[config.mk]
export PLATFORM = asap7
export DESIGN_NAME = rsa_exp_sched_flat
export DESIGN_NICKNAME = d
export VERILOG_FILES = /design/src/rtl/rsa_exp_sched_if.sv /design/src/rtl/rsa_exp_sched.sv /design/src/flat_wrapper.sv
export SDC_FILE = /design/constraint.sdc
export NUM_CORES = 1
export LEC_CHECK = 0
export ABC_AREA = 1
export CORE_MARGIN = 1.2
export CORE_UTILIZATION = 40
export CORNER = TC
export DETAILED_ROUTE_END_ITERATION = 10
export DONT_BUFFER_PORTS = 1
export PLACE_DENSITY = 0.6
export SLEW_MARGIN = 20
export SYNTH_ARGS = -nofsm -noshare
export SYNTH_HDL_FRONTEND = slang
export SYNTH_SLANG_ARGS = --single-unit
export TNS_END_PERCENT = 100
[constraint.sdc]
# times in ps, capacitances in fF
create_clock -name clk -period 290 [get_ports clk]
set_clock_uncertainty 10 [all_clocks]
set_input_delay 0 -clock clk [delete_from_list [all_inputs] [get_ports clk]]
set_output_delay 0 -clock clk [all_outputs]
set_load 2 [all_outputs]
[src/rtl/rsa_exp_sched_if.sv]
// Requester, response, config and engine-side signals of the modexp job scheduler.
// slave is the scheduler's view; master is the requester/engine side.
interface rsa_exp_sched_if #(
   parameter int IN_BIT  = 3,
   parameter int MOD_BIT = 5,
   parameter int EXP_BIT = 3
);
   logic               req0_valid, req1_valid;
   logic               req0_ready, req1_ready;
   logic [IN_BIT-1:0]  req0_base, req1_base;
   logic [EXP_BIT-1:0] req0_exp, req1_exp;
   logic               cfg_we;
   logic [MOD_BIT-1:0] cfg_n, cfg_n_inv;
   logic               rsp0_valid, rsp1_valid;
   logic               rsp0_ready, rsp1_ready;
   logic [MOD_BIT:0]   rsp0_result, rsp1_result;
   logic               rsp0_err, rsp1_err;
   logic               busy;
   logic               eng_rst_n;
   logic [IN_BIT-1:0]  eng_in;
   logic [EXP_BIT-1:0] eng_exp;
   logic [MOD_BIT-1:0] eng_n, eng_n_inv;
   logic               eng_done;
   logic [MOD_BIT:0]   eng_out;

   modport slave (
      input  req0_valid, req1_valid, req0_base, req1_base, req0_exp, req1_exp,
      input  cfg_we, cfg_n, cfg_n_inv, rsp0_ready, rsp1_ready, eng_done, eng_out,
      output req0_ready, req1_ready, rsp0_valid, rsp1_valid, rsp0_result, rsp1_result,
      output rsp0_err, rsp1_err, busy, eng_rst_n, eng_in, eng_exp, eng_n, eng_n_inv
   );

   modport master (
      output req0_valid, req1_valid, req0_base, req1_base, req0_exp, req1_exp,
      output cfg_we, cfg_n, cfg_n_inv, rsp0_ready, rsp1_ready, eng_done, eng_out,
      input  req0_ready, req1_ready, rsp0_valid, rsp1_valid, rsp0_result, rsp1_result,
      input  rsp0_err, rsp1_err, busy, eng_rst_n, eng_in, eng_exp, eng_n, eng_n_inv
   );
endinterface

[src/rtl/rsa_exp_sched.sv]
// Round-robin job scheduler for the shared Montgomery modexp engine: grants one of two
// requesters, sequences the engine through its reset line, and returns result or error.
module rsa_exp_sched #(
   parameter int IN_BIT  = 3,
   parameter int MOD_BIT = 5,
   parameter int EXP_BIT = 3,
   parameter int TIMEOUT = 255
) (
   input logic             clk,
   input logic             rst,
   rsa_exp_sched_if.slave  bus
);
   localparam int CNT_W = $clog2(TIMEOUT + 1);

   typedef enum logic [1:0] {IDLE, LAUNCH, RUN, RESP} state_t;

   state_t             state, state_nx;
   logic               last_grant, owner;
   logic [IN_BIT-1:0]  base_q;
   logic [EXP_BIT-1:0] exp_q;
   logic [MOD_BIT-1:0] n_q, n_inv_q;
   logic [MOD_BIT:0]   result_q;
   logic               err_q;
   logic [CNT_W-1:0]   cnt_q;
   logic               grant_vld, grant, accept, timeout_hit, rsp_take;

   always_comb begin
      grant_vld = 1'b0;
      grant     = 1'b0;
      if (bus.req0_valid && bus.req1_valid) begin
         grant_vld = 1'b1;
         grant     = ~last_grant;
      end else if (bus.req0_valid) begin
         grant_vld = 1'b1;
      end else if (bus.req1_valid) begin
         grant_vld = 1'b1;
         grant     = 1'b1;
      end
   end

   // Gating with rst keeps ready low while the async reset holds state at IDLE.
   assign accept      = rst && (state == IDLE) && !bus.cfg_we && grant_vld;
   assign timeout_hit = (cnt_q == CNT_W'(TIMEOUT - 1));
   assign rsp_take    = owner ? bus.rsp1_ready : bus.rsp0_ready;

   always_comb begin
      state_nx = state;
      case (state)
         IDLE:    if (accept) state_nx = n_q[0] ? LAUNCH : RESP;
         LAUNCH:  state_nx = RUN;
         RUN:     if (bus.eng_done || timeout_hit) state_nx = RESP;
         RESP:    if (rsp_take) state_nx = IDLE;
         default: state_nx = IDLE;
      endcase
   end

   always_ff @(posedge clk or negedge rst) begin
      if (!rst) begin
         state      <= IDLE;
         last_grant <= 1'b1;
         owner      <= 1'b0;
         base_q     <= '0;
         exp_q      <= '0;
         n_q        <= '0;
         n_inv_q    <= '0;
         result_q   <= '0;
         err_q      <= 1'b0;
         cnt_q      <= '0;
      end else begin
         state <= state_nx;
         case (state)
            IDLE: begin
               if (bus.cfg_we) begin
                  n_q     <= bus.cfg_n;
                  n_inv_q <= bus.cfg_n_inv;
               end else if (accept) begin
                  base_q     <= grant ? bus.req1_base : bus.req0_base;
                  exp_q      <= grant ? bus.req1_exp  : bus.req0_exp;
                  owner      <= grant;
                  last_grant <= grant;
                  // An even modulus cannot be Montgomery-reduced; fail the job without the engine.
                  if (!n_q[0]) begin
                     result_q <= '0;
                     err_q    <= 1'b1;
                  end
               end
            end
            LAUNCH: cnt_q <= '0;
            RUN: begin
               cnt_q <= cnt_q + CNT_W'(1);
               if (bus.eng_done) begin
                  result_q <= bus.eng_out;
                  err_q    <= 1'b0;
               end else if (timeout_hit) begin
                  result_q <= '0;
                  err_q    <= 1'b1;
               end
            end
            default: ;
         endcase
      end
   end

   assign bus.req0_ready  = accept && !grant;
   assign bus.req1_ready  = accept && grant;
   assign bus.rsp0_valid  = (state == RESP) && !owner;
   assign bus.rsp1_valid  = (state == RESP) && owner;
   assign bus.rsp0_result = result_q;
   assign bus.rsp1_result = result_q;
   assign bus.rsp0_err    = err_q;
   assign bus.rsp1_err    = err_q;
   assign bus.busy        = (state != IDLE);
   assign bus.eng_rst_n   = (state == RUN);
   assign bus.eng_in      = base_q;
   assign bus.eng_exp     = exp_q;
   assign bus.eng_n       = n_q;
   assign bus.eng_n_inv   = n_inv_q;
endmodule

[src/flat_wrapper.sv]
// flat-port wrapper written by rule: the top's interface ports become plain ports
module rsa_exp_sched_flat 
#(
   parameter int IN_BIT  = 3,
   parameter int MOD_BIT = 5,
   parameter int EXP_BIT = 3,
   parameter int TIMEOUT = 255
)
  (clk, rst, bus_req0_valid, bus_req1_valid, bus_req0_base, bus_req1_base, bus_req0_exp, bus_req1_exp, bus_cfg_we, bus_cfg_n, bus_cfg_n_inv, bus_rsp0_ready, bus_rsp1_ready, bus_eng_done, bus_eng_out, bus_req0_ready, bus_req1_ready, bus_rsp0_valid, bus_rsp1_valid, bus_rsp0_result, bus_rsp1_result, bus_rsp0_err, bus_rsp1_err, bus_busy, bus_eng_rst_n, bus_eng_in, bus_eng_exp, bus_eng_n, bus_eng_n_inv);
  rsa_exp_sched_if #(.IN_BIT(IN_BIT), .MOD_BIT(MOD_BIT), .EXP_BIT(EXP_BIT)) bus_i ();
  input logic clk;
  input logic rst;
  input wire logic [$bits(bus_i.req0_valid)-1:0] bus_req0_valid;
  input wire logic [$bits(bus_i.req1_valid)-1:0] bus_req1_valid;
  input wire logic [$bits(bus_i.req0_base)-1:0] bus_req0_base;
  input wire logic [$bits(bus_i.req1_base)-1:0] bus_req1_base;
  input wire logic [$bits(bus_i.req0_exp)-1:0] bus_req0_exp;
  input wire logic [$bits(bus_i.req1_exp)-1:0] bus_req1_exp;
  input wire logic [$bits(bus_i.cfg_we)-1:0] bus_cfg_we;
  input wire logic [$bits(bus_i.cfg_n)-1:0] bus_cfg_n;
  input wire logic [$bits(bus_i.cfg_n_inv)-1:0] bus_cfg_n_inv;
  input wire logic [$bits(bus_i.rsp0_ready)-1:0] bus_rsp0_ready;
  input wire logic [$bits(bus_i.rsp1_ready)-1:0] bus_rsp1_ready;
  input wire logic [$bits(bus_i.eng_done)-1:0] bus_eng_done;
  input wire logic [$bits(bus_i.eng_out)-1:0] bus_eng_out;
  output wire logic [$bits(bus_i.req0_ready)-1:0] bus_req0_ready;
  output wire logic [$bits(bus_i.req1_ready)-1:0] bus_req1_ready;
  output wire logic [$bits(bus_i.rsp0_valid)-1:0] bus_rsp0_valid;
  output wire logic [$bits(bus_i.rsp1_valid)-1:0] bus_rsp1_valid;
  output wire logic [$bits(bus_i.rsp0_result)-1:0] bus_rsp0_result;
  output wire logic [$bits(bus_i.rsp1_result)-1:0] bus_rsp1_result;
  output wire logic [$bits(bus_i.rsp0_err)-1:0] bus_rsp0_err;
  output wire logic [$bits(bus_i.rsp1_err)-1:0] bus_rsp1_err;
  output wire logic [$bits(bus_i.busy)-1:0] bus_busy;
  output wire logic [$bits(bus_i.eng_rst_n)-1:0] bus_eng_rst_n;
  output wire logic [$bits(bus_i.eng_in)-1:0] bus_eng_in;
  output wire logic [$bits(bus_i.eng_exp)-1:0] bus_eng_exp;
  output wire logic [$bits(bus_i.eng_n)-1:0] bus_eng_n;
  output wire logic [$bits(bus_i.eng_n_inv)-1:0] bus_eng_n_inv;
  assign bus_i.req0_valid = bus_req0_valid;
  assign bus_i.req1_valid = bus_req1_valid;
  assign bus_i.req0_base = bus_req0_base;
  assign bus_i.req1_base = bus_req1_base;
  assign bus_i.req0_exp = bus_req0_exp;
  assign bus_i.req1_exp = bus_req1_exp;
  assign bus_i.cfg_we = bus_cfg_we;
  assign bus_i.cfg_n = bus_cfg_n;
  assign bus_i.cfg_n_inv = bus_cfg_n_inv;
  assign bus_i.rsp0_ready = bus_rsp0_ready;
  assign bus_i.rsp1_ready = bus_rsp1_ready;
  assign bus_i.eng_done = bus_eng_done;
  assign bus_i.eng_out = bus_eng_out;
  assign bus_req0_ready = bus_i.req0_ready;
  assign bus_req1_ready = bus_i.req1_ready;
  assign bus_rsp0_valid = bus_i.rsp0_valid;
  assign bus_rsp1_valid = bus_i.rsp1_valid;
  assign bus_rsp0_result = bus_i.rsp0_result;
  assign bus_rsp1_result = bus_i.rsp1_result;
  assign bus_rsp0_err = bus_i.rsp0_err;
  assign bus_rsp1_err = bus_i.rsp1_err;
  assign bus_busy = bus_i.busy;
  assign bus_eng_rst_n = bus_i.eng_rst_n;
  assign bus_eng_in = bus_i.eng_in;
  assign bus_eng_exp = bus_i.eng_exp;
  assign bus_eng_n = bus_i.eng_n;
  assign bus_eng_n_inv = bus_i.eng_n_inv;
  rsa_exp_sched #(.IN_BIT(IN_BIT), .MOD_BIT(MOD_BIT), .EXP_BIT(EXP_BIT), .TIMEOUT(TIMEOUT)) u_core (.clk(clk), .rst(rst), .bus(bus_i));
endmodule
==> results of run 1 <==
## through the flow
| stage | std cells | utilization (%) | cell area [um^2] | hold slack (ps) | total power, uW |
|---|---|---|---|---|---|
| global placement | 310 | 44.9 | 32.0 | -31.1 | 561 |
| CTS | 419 | 56.2 | 40.1 | -21.8 | 733 |
| floorplan | 255 | - | 30.9 | -36.7 | 540 |
| finish | 440 | 58.5 | 41.8 | -0.927 | 745 |
| global route | 440 | 58.5 | 41.8 | 0.530 | 779 |
| detailed placement | 310 | 44.9 | 32.0 | -32.3 | 563 |
## power by group
part	leakage (uW)	internal [uW]	switching, uW	total (uW)
Sequential	0.00575	210	35.6	245
Combinational	0.0228	186	228	413
Clock	0.000819	37.0	49.4	86.4
## final cells by class
type / instances / area [um^2]
inverters: 47 / 2.16
tie cells: 35 / 1.53
fillers: 385 / 29.7
well taps: 62 / 1.81
flip-flops and latches: 35 / 13.3
clock inverters: 1 / 0.0875
repair buffers: 127 / 9.42
clock buffers: 7 / 0.642
multi-input cells: 126 / 12.8
## worst min-delay path, delay by kind of cell
kind / cells / cell delay [ps]
buffers and inverters: 2 / 40
AND/OR/NAND/NOR: 2 / 25
AO/OA/AOI/OAI: 1 / 16
## registers in the layout, indices dropped and copies added (netlist names)
register and cells:
u_core.cnt_q 8, u_core.bus.rsp0_result 6, u_core.bus.eng_n 5, u_core.bus.eng_n_inv 5
u_core.bus.eng_exp 3, u_core.bus.eng_in 3, u_core.state 2, u_core.bus.rsp0_err 1
u_core.last_grant 1, u_core.owner 1
## what timing repair did
item,in CTS,in global routing
hold buffers,101,19
setup endpoints to repair,0,7
endpoints found under the hold margin,62,17
setup buffers,0,2
## metal layers
layer	part of all wire, %	up-vias
M7	0	-
M6	0	0
M5	7.0	0
M4	11	47
M3	48	144
M2	34	1216
M1	-	946
## placed cells by master, fill, tap and decap left out, drive strengths merged
cell type    n
TIEHI       35
AND2         9
AO31         1
OAI21       14
AND3        10
AOI21        8
NAND3        3
OR2          1
NAND2       32
DFFASRHQN   35
NOR3         1
BUF        134
OA21         8
INV         48
AO21        17
AO22         1
NOR2        20
AOI211       1
## worst max-delay path by stage
| stage | endpoint | depth (start not counted) | start | slack, ps |
|---|---|---|---|---|
| final | u_core.bus.eng_exp[0]$_DFFE_PN0P_ | 10 | u_core.state[0]$_DFFE_PN0P_ | 14 |
| after global routing | u_core.state[1]$_DFFE_PN0P_ | 10 | u_core.state[1]$_DFFE_PN0P_ | 4 |
| after CTS | u_core.bus.eng_exp[0]$_DFFE_PN0P_ | 9 | u_core.state[0]$_DFFE_PN0P_ | 3 |
| after detailed placement | u_core.cnt_q[5]$_DFFE_PN0P_ | 5 | u_core.state[0]$_DFFE_PN0P_ | 33 |
| after global placement | u_core.cnt_q[5]$_DFFE_PN0P_ | 5 | u_core.state[0]$_DFFE_PN0P_ | 38 |
| after floorplan | u_core.bus.rsp0_result[0]$_DFFE_PN0P_ | 6 | u_core.state[0]$_DFFE_PN0P_ | 32 |
## cells by family after synthesis
logic type             after synthesis  synth area share, %
other                                1                0.149
and+or+nand+nor                     76                 25.2
AOI/OAI and AO/OA                   50                 18.4
DFF                                 35                 45.0
buffers and inverters               59                 11.2
==> flow_metrics.env, run 1 <==
export IMPL_status="complete, but fails checks"
export IMPL_violations="hold timing"
export IMPL_nets=413
export IMPL_top_usage_layer="M3"
export IMPL_drt_wl_total_um=632
export IMPL_ff2ff_setup_slack_ps=14
export IMPL_min_path_type="in2reg"
export IMPL_cts_tree="done"
export IMPL_hpwl_um=404
export IMPL_yosysMostFrequentCell="INVx1"
export IMPL_cp_required_ps=318
export IMPL_grt_setup_unrepaired="false"
export IMPL_crit_slowest_cell="DFFASRHQNx1"
export IMPL_drtPass1Iterations=3
export IMPL_grt_pass1_vias=2273
export IMPL_r2r_end="u_core.bus.eng_exp[0]$_DFFE_PN0P_"
export IMPL_synth_common_cells="44 x INVx1, 35 x DFFASRHQNx1, 29 x NAND2x1"
export IMPL_hold_viol_final=1
export IMPL_power_density_nw_per_um2=17800
export IMPL_grt_max_degree=35
export IMPL_drt_iter0_drc=38
export IMPL_drive_gt1_share_pct=43.1
export IMPL_cp_top_family="buffers and inverters"
export IMPL_wl_m2_um=213
export IMPL_whs_endpoint="u_core.state[0]$_DFFE_PN0P_"
export IMPL_synth_async_reset_ratio_pct=100
export IMPL_die_y_um=11.0
export IMPL_slew_viol_final=0
export IMPL_peakVddDrop_uv=4560
export IMPL_tightest_slew_ps=146
export IMPL_die_w_um=11.0
export IMPL_clk_pin_slew_ps=34
export IMPL_hold_depth=5
export IMPL_path_max_fanout=14
export IMPL_worstSetupStartpointType="register"
export IMPL_crit_arrival_ps=305
export IMPL_synth_top_cell_area_share_pct=45.0
export IMPL_dieArea_um2=121
export IMPL_grt_use_total_pct=6.39
export IMPL_cts_buffers=5
export IMPL_r2r_start="u_core.state[0]$_DFFE_PN0P_"
export IMPL_holdCritStartpoint="bus_rsp0_ready"
export IMPL_clk_root_buffer_cell="BUFx2"
export IMPL_worst_path_buf_inv=5
export IMPL_worst_slack_ps=13.5
export IMPL_ctsResizeCount=0
export IMPL_reg2reg_depth=10
export IMPL_initial_utilization_pct=41.2
export IMPL_critPathMostFrequentCell="BUFx2"
export IMPL_use_m4_pct=3.19
export IMPL_wl_per_cell_um=1.44
export IMPL_synth_flop_cell="DFFASRHQNx1"
export IMPL_cts_path_max_buffers=2
export IMPL_yosysSeqAreaShare_pct=45.0
export IMPL_area_growth_pct=41.8
export IMPL_synth_seq_cells=35
export IMPL_worstSetupPathType="reg2reg"
export IMPL_io_buffers=0
export IMPL_leakage_uw=0.0294
export IMPL_cpPeakStageDelay_ps=66
export IMPL_slew_headroom_pct=54.5
export IMPL_vias_per_cell=5.35
export IMPL_core_um2=71.4
export IMPL_clock_sinks=35
export IMPL_tns_ps=0
export IMPL_cp_cell_sequence="BUFx6f -> AND2x4 -> INVx3 -> OR2x6 -> NOR2x2 -> BUFx2 -> INVx4 -> NAND2x1 -> OAI21x1 -> BUFx2"
export IMPL_dp_slack_ps=33.2
export IMPL_wl_m3_um=304
export IMPL_antenna_cells=0
export IMPL_m4_length_um=70
export IMPL_period_share_pct=95.3
export IMPL_synth_area_top_cells="DFFASRHQNx1 45%, NAND2x1 8.6%, INVx1 6.5%"
export IMPL_io_pins=72
export IMPL_routed_via_count=2353
export IMPL_ys_warn_count=1
export IMPL_setup_viol=0
export IMPL_grt_pass1_wl_um=1010
export IMPL_hold_slack_ps=-0.927
export IMPL_synth_cell_area_um2=29.5
export IMPL_ys_types=25
export IMPL_final_min_clock_period_ps=276
export IMPL_clkLatencyLatePin_ps=53
export IMPL_ant_nets=0
export IMPL_drc=0
export IMPL_syn_inst=221
export IMPL_cap_violations=0
export IMPL_cp_end_kind="register"
export IMPL_gp_congestion=0.549
export IMPL_core_rowCount=31
export IMPL_synth_top_area_cell="DFFASRHQNx1"
export IMPL_fmax_mhz=3620
export IMPL_grtUsagem3_pct=12.7
export IMPL_grt_overflow=0
export IMPL_synth_avg_cell_area_um2=0.133
export IMPL_grt_use_m2_pct=12.4
export IMPL_htreeDepth=2
Note: power is estimated with default switching activity, not from simulation.
==> run 2, diff against run 1 <==
ABC_AREA = 0   (was 1)
==> run 2 against run 1 <==
The run now ends clean. Total power is 5.0% lower. Sequential power increased by 5%. Wire length rose by 8.2%. Critical path depth decreased by 4. Fmax down 1.7%. Count of clock-buffer cells in the layout unchanged. Via count increased by 3.4%. Area after synthesis shrank 14%. Highest routed layer unchanged.
==> flow_metrics.env, run 2 <==
export IMPL_yosysMostFrequentCell="INVx1"
export IMPL_multi_input_comb_area_um2=9.33
export IMPL_wl_per_cell_um=1.65
export IMPL_htreeDepth=2
export IMPL_mostFrequentLayoutCells="147 x BUFx2, 42 x INVx1, 35 x DFFASRHQNx1, 35 x TIEHIx1"
export IMPL_hpwl_um=367
export IMPL_clk_root_buffer_cell="BUFx2"
export IMPL_min_path_type="in2reg"
export IMPL_wl_m2_um=230
export IMPL_syn_inst=180
export IMPL_cp_required_ps=318
export IMPL_grt_overflow=0
export IMPL_die_w_um=10.4
export IMPL_grt_pass1_wl_um=1000
export IMPL_holdCritStartpoint="bus_cfg_n[2]"
export IMPL_synth_top_cell_area_share_pct=52.4
export IMPL_vias_per_cell=5.87
export IMPL_fill_cells=282
export IMPL_leakage_uw=0.0273
export IMPL_drive_gt1_share_pct=50.7
export IMPL_drc=0
export IMPL_synth_avg_cell_area_um2=0.141
export IMPL_regMostFlops="u_core.cnt_q"
export IMPL_ant_nets=0
export IMPL_dieArea_um2=107
export IMPL_m4_length_um=93
export IMPL_worstSetupPathType="reg2reg"
export IMPL_cts_path_max_buffers=2
export IMPL_grt_max_degree=35
export IMPL_nets=394
export IMPL_final_min_clock_period_ps=281
export IMPL_status="complete, no violations"
export IMPL_reg2reg_depth=6
export IMPL_r2r_start="u_core.cnt_q[1]$_DFFE_PN0P_"
export IMPL_slew_headroom_pct=55.5
export IMPL_dp_cells=265
export IMPL_drt_iter0_drc=17
export IMPL_final_cell_count_no_fill=415
export IMPL_setup_worst_path_start="u_core.cnt_q[1]$_DFFE_PN0P_"
export IMPL_io_pins=72
export IMPL_r2r_end="u_core.bus.rsp0_err$_DFFE_PN0P_"
export IMPL_crit_arrival_ps=309
export IMPL_drtPass1Iterations=2
export IMPL_path_max_fanout=7
export IMPL_ff2ff_setup_slack_ps=9
export IMPL_synth_seq_cells=35
export IMPL_clock_sinks=35
export IMPL_cts_tree="done"
export IMPL_synth_area_top_cells="DFFASRHQNx1 52%, INVx1 7.3%, NOR2x1 6.6%"
export IMPL_final_common_cell="BUFx2"
export IMPL_cap_violations=0
export IMPL_grt_pass1_vias=2123
export IMPL_worstSetupStartpointType="register"
export IMPL_io_buffers=0
export IMPL_fmax_mhz=3550
export IMPL_setup_viol=0
export IMPL_initial_utilization_pct=42.5
export IMPL_drt_wl_total_um=684
export IMPL_power_density_nw_per_um2=18000
export IMPL_grt_setup_unrepaired="false"
export IMPL_die_y_um=10.4
export IMPL_synth_common_cells="42 x INVx1, 35 x DFFASRHQNx1, 19 x NOR2x1"
export IMPL_tightest_slew_ps=142
export IMPL_wl_m3_um=332
export IMPL_ys_types=26
export IMPL_yosysSeqAreaShare_pct=52.4
export IMPL_synth_top_area_cell="DFFASRHQNx1"
export IMPL_synth_flop_cell="DFFASRHQNx1"
export IMPL_ff_latch_area_um2=13.3
export IMPL_routed_via_count=2434
export IMPL_clk_pin_slew_ps=34
export IMPL_ys_warn_count=1
export IMPL_p_total_uw=707
export IMPL_core_rowCount=28
export IMPL_clkLatencyLatePin_ps=53
export IMPL_core_um2=59.6
export IMPL_synth_async_reset_ratio_pct=100
export IMPL_synth_cell_area_um2=25.3
export IMPL_peakVddDrop_uv=4440
export IMPL_period_share_pct=97.0
export IMPL_slew_viol_final=0
export IMPL_cts_buffers=5
export IMPL_area_growth_pct=55.5
export IMPL_hold_viol_final=0
export IMPL_tns_ps=0
export IMPL_cts_setup_buffers=0
export IMPL_grt_use_total_pct=7.15
export IMPL_antenna_cells=0
export IMPL_largest_reg_flops=8
export IMPL_gp_congestion=0.492
export IMPL_cp_end_kind="register"
export IMPL_critPathCapture="u_core.bus.rsp0_err$_DFFE_PN0P_"
export IMPL_topRoutingLayerUsed="M5"
[run 2: cell count changes after synthesis, sizes merged, moves of 6 or more]
cell and change:
OAI21 -11, NAND2 -30, AND2 -7, AO32 +8
AO222 +6, OR3 +6, AOI21 -8
[run 2: metal layers]
metal / up-vias / global-route usage (%)
M7: - / 0
M1: 916 / -
M4: 35 / 3.70
M2: 1275 / 14.5
M3: 208 / 14.5
M5: 0 / 2.26
M6: 0 / 0
[run 2: worst min path at each step]
stage,end,depth (start not counted)
2_1_floorplan,u_core.last_grant$_DFFE_PN1P_,0
3_3_place_gp,u_core.cnt_q[5]$_DFFE_PN0P_,0
3_5_place_dp,u_core.cnt_q[5]$_DFFE_PN0P_,0
4_1_cts,u_core.bus.eng_in[0]$_DFFE_PN0P_,2
5_1_grt,u_core.bus.eng_n[2]$_DFFE_PN0P_,5
6_report,u_core.bus.eng_n[2]$_DFFE_PN0P_,5
[run 2: report_power, final]
group,switching (uW),leakage (uW),internal [uW]
clock network,49.6,0.000921,42.2
registers,39.9,0.00579,218
logic,191,0.0206,167
[run 2: timing repair]
| action | in CTS | in global routing |
|---|---|---|
| hold buffers | 101 | 41 |
| resized for setup | 0 | 1 |
| setup endpoints to repair | 0 | 1 |
| endpoints found under the hold margin | 62 | 16 |
[run 2: cells by family (layout without fill, tap and decap cells)]
group	after synthesis	count (layout)	synth area share, %
buffers and inverters	54	199	10.8
AOI/OAI and AO/OA	48	48	21.4
and+or+nand+nor	42	42	15.2
DFF	35	35	52.4
other	1	35	0.173
[run 2: final cells by class]
cell class,instances,share of cell area [%]
clock buffer,7,1.81
clock inverter,1,0.222
inverter,42,4.67
multi-input combinational,90,23.7
sequential,35,33.7
tap,56,4.15
tie,35,3.89
timing repair buffer,149,27.9
[run 2: worst max-delay path: stages, from the launching register on]
cell and delay, ps:
DFFASRHQNx1 78, INVx1 23, AND5x1 44, OAI22x1 19
OR3x1 49, AOI22x1 21, BUFx2 21
[run 2: per-stage QoR]
step / hold slack, ps / utilization [%] / cell area (um^2) / worst slack, ps
floorplan: -36.7 / - / 26.8 / 19.8
global placement: -30.2 / 47.2 / 28.2 / 14.2
detailed placement: -30.2 / 47.2 / 28.2 / 12.4
CTS: -43.5 / 60.9 / 36.3 / 6.28
global route: 0.101 / 66.0 / 39.4 / 2.98
finish: 2.26 / 66.0 / 39.4 / 8.62
==> run 3, diff against run 2 <==
CTS_BUF_LIST = BUFx8_ASAP7_75t_R   (was default)
==> run 3 against run 2 <==
Critical path depth is the same. Highest routed layer unchanged. First-iteration DRC count grew 150%. Die area is the same. Setup slack lost 1.3 ps. Sequential share of layout area grew 1.6 points. Register-to-register slack is essentially flat. Count of clock-buffer cells in the layout is the same. Worst hold slack lost 1.7 ps. Core utilization shrank 3.0 points. Non-clock buffer count shrank 31. Fmax shrank 0.47%. Critical endpoint is now u_core.bus.rsp0_result[0]$_DFFE_PN0P_. Combinational power grew 2%.
==> flow_metrics.env, run 3 (synthesis results as in run 2) <==
export IMPL_status="complete, no violations"
export IMPL_core_um2=59.6
export IMPL_dieArea_um2=107
export IMPL_die_y_um=10.4
export IMPL_cap_violations=0
export IMPL_cts_tree="done"
export IMPL_slew_viol_final=0
export IMPL_vias_per_cell=5.84
export IMPL_setup_viol=0
export IMPL_area_growth_pct=48.4
export IMPL_grt_overflow=0
export IMPL_drive_gt1_share_pct=45.7
export IMPL_hold_viol_final=0
export IMPL_clkLatencyLatePin_ps=47
export IMPL_power_density_nw_per_um2=20200
export IMPL_cts_setup_buffers=0
export IMPL_crit_arrival_ps=315
export IMPL_top_usage_layer="M3"
export IMPL_grt_use_m2_pct=14.7
export IMPL_regMostFlops="u_core.cnt_q"
export IMPL_wl_per_cell_um=1.66
export IMPL_peakVddDrop_uv=4980
export IMPL_placed_cell_area_um2=28.2
export IMPL_htreeDepth=2
export IMPL_cts_buffers=5
export IMPL_io_pins=72
export IMPL_use_m4_pct=3.59
export IMPL_drt_iter0_drc=42
export IMPL_final_min_clock_period_ps=283
export IMPL_min_path_type="in2async"
export IMPL_leakage_uw=0.0260
export IMPL_tns_ps=0
export IMPL_worstSetupStartpointType="register"
export IMPL_grt_max_degree=35
export IMPL_period_share_pct=97.5
export IMPL_cp_end_kind="register"
export IMPL_worstSetupPathType="reg2reg"
export IMPL_nets=363
export IMPL_multi_input_comb_area_um2=9.27
export IMPL_mostFrequentLayoutCells="111 x BUFx2, 42 x INVx1, 35 x DFFASRHQNx1, 35 x TIEHIx1, 19 x NOR2x1"
export IMPL_grt_use_total_pct=7.24
export IMPL_fill_cells=314
export IMPL_grtUsagem3_pct=14.7
export IMPL_hpwl_um=367
export IMPL_fin_area_um2=37.6
export IMPL_path_max_fanout=7
export IMPL_gp_congestion=0.492
export IMPL_die_w_um=10.4
export IMPL_clock_sinks=35
export IMPL_antenna_cells=0
export IMPL_drtPass1Iterations=4
export IMPL_routed_via_count=2241
export IMPL_grt_setup_unrepaired="false"
export IMPL_worst_slack_ps=7.30
export IMPL_fmax_mhz=3540
export IMPL_io_buffers=0
export IMPL_drt_wl_total_um=638
export IMPL_slew_headroom_pct=54.4
export IMPL_core_rowCount=28
export IMPL_tightest_slew_ps=146
export IMPL_ff_latch_area_um2=13.3
export IMPL_drc=0
export IMPL_grt_pass1_wl_um=1010
export IMPL_clk_root_buffer_cell="BUFx8"
export IMPL_cp_required_ps=322
export IMPL_largest_reg_flops=8
export IMPL_initial_utilization_pct=42.5
export IMPL_utilization_pct=63.0
export IMPL_p_total_uw=758
export IMPL_clk_pin_slew_ps=15
export IMPL_dp_slack_ps=12.4
export IMPL_ant_nets=0
export IMPL_cts_path_max_buffers=2
export IMPL_grt_pass1_vias=2102
export IMPL_final_common_cell="BUFx2"
-- run 3: repair_timing --
item,4_1_cts,5_1_grt
setup endpoints to repair,0,0
endpoints found under the hold margin,62,6
hold buffers,101,10
resized for setup,0,0
-- run 3: power by group --
| part | total [uW] | internal, uW | switching [uW] |
|---|---|---|---|
| Clock | 134 | 83.2 | 51.0 |
| Combinational | 364 | 174 | 190 |
| Sequential | 260 | 220 | 39.8 |
-- run 3: layout make-up --
cell class	count	share of cell area, %
Sequential cell	35	35.3
Multi-Input combinational cell	90	24.7
Timing Repair Buffer	118	23.2
Inverter	42	4.89
Tap cell	56	4.35
Tie cell	35	4.08
Clock buffer	7	3.26
Clock inverter	1	0.233
-- run 3: metal layers --
layer / share of wire (%) / up-vias / wire (um)
M1: - / 854 / -
M2: 34 / 1182 / 214
M3: 48 / 169 / 309
M4: 13 / 36 / 84
M5: 4.7 / 0 / 30
M6: 0 / 0 / 0
M7: 0 / - / 0
-- run 3: worst max-delay path, cell delays in order, from the launching register on --
cell	delay [ps]
DFFASRHQNx1	73
INVx1	23
AND5x1	44
OAI22x1	19
OR3x1	48
AO32x1	40
BUFx2	20
-- run 3: path summary, 6_finish.rpt --
path	startpoint	to	slack [ps]	cells past startpoint
worst min-delay path	rst	u_core.last_grant$_DFFE_PN1P_	0.6	5
max in group asynchronous	rst	u_core.cnt_q[0]$_DFFE_PN0P_	199	5
worst max register to register	u_core.cnt_q[1]$_DFFE_PN0P_	u_core.bus.rsp0_result[0]$_DFFE_PN0P_	7	6
min in group clk	bus_rsp0_ready	u_core.state[1]$_DFFE_PN0P_	0.6	4
worst max-delay path	u_core.cnt_q[1]$_DFFE_PN0P_	u_core.bus.rsp0_result[0]$_DFFE_PN0P_	7	6
worst min register to register	u_core.last_grant$_DFFE_PN1P_	u_core.last_grant$_DFFE_PN1P_	62	2
-- run 3: stage by stage --
| stage | instances | hold WS (ps) |
|---|---|---|
| after global placement | 265 | -30.2 |
| after CTS | 374 | -14.5 |
| after floorplan | 214 | -36.7 |
| after global routing | 384 | 0.112 |
| after detailed placement | 265 | -30.2 |
| final | 384 | 0.551 |
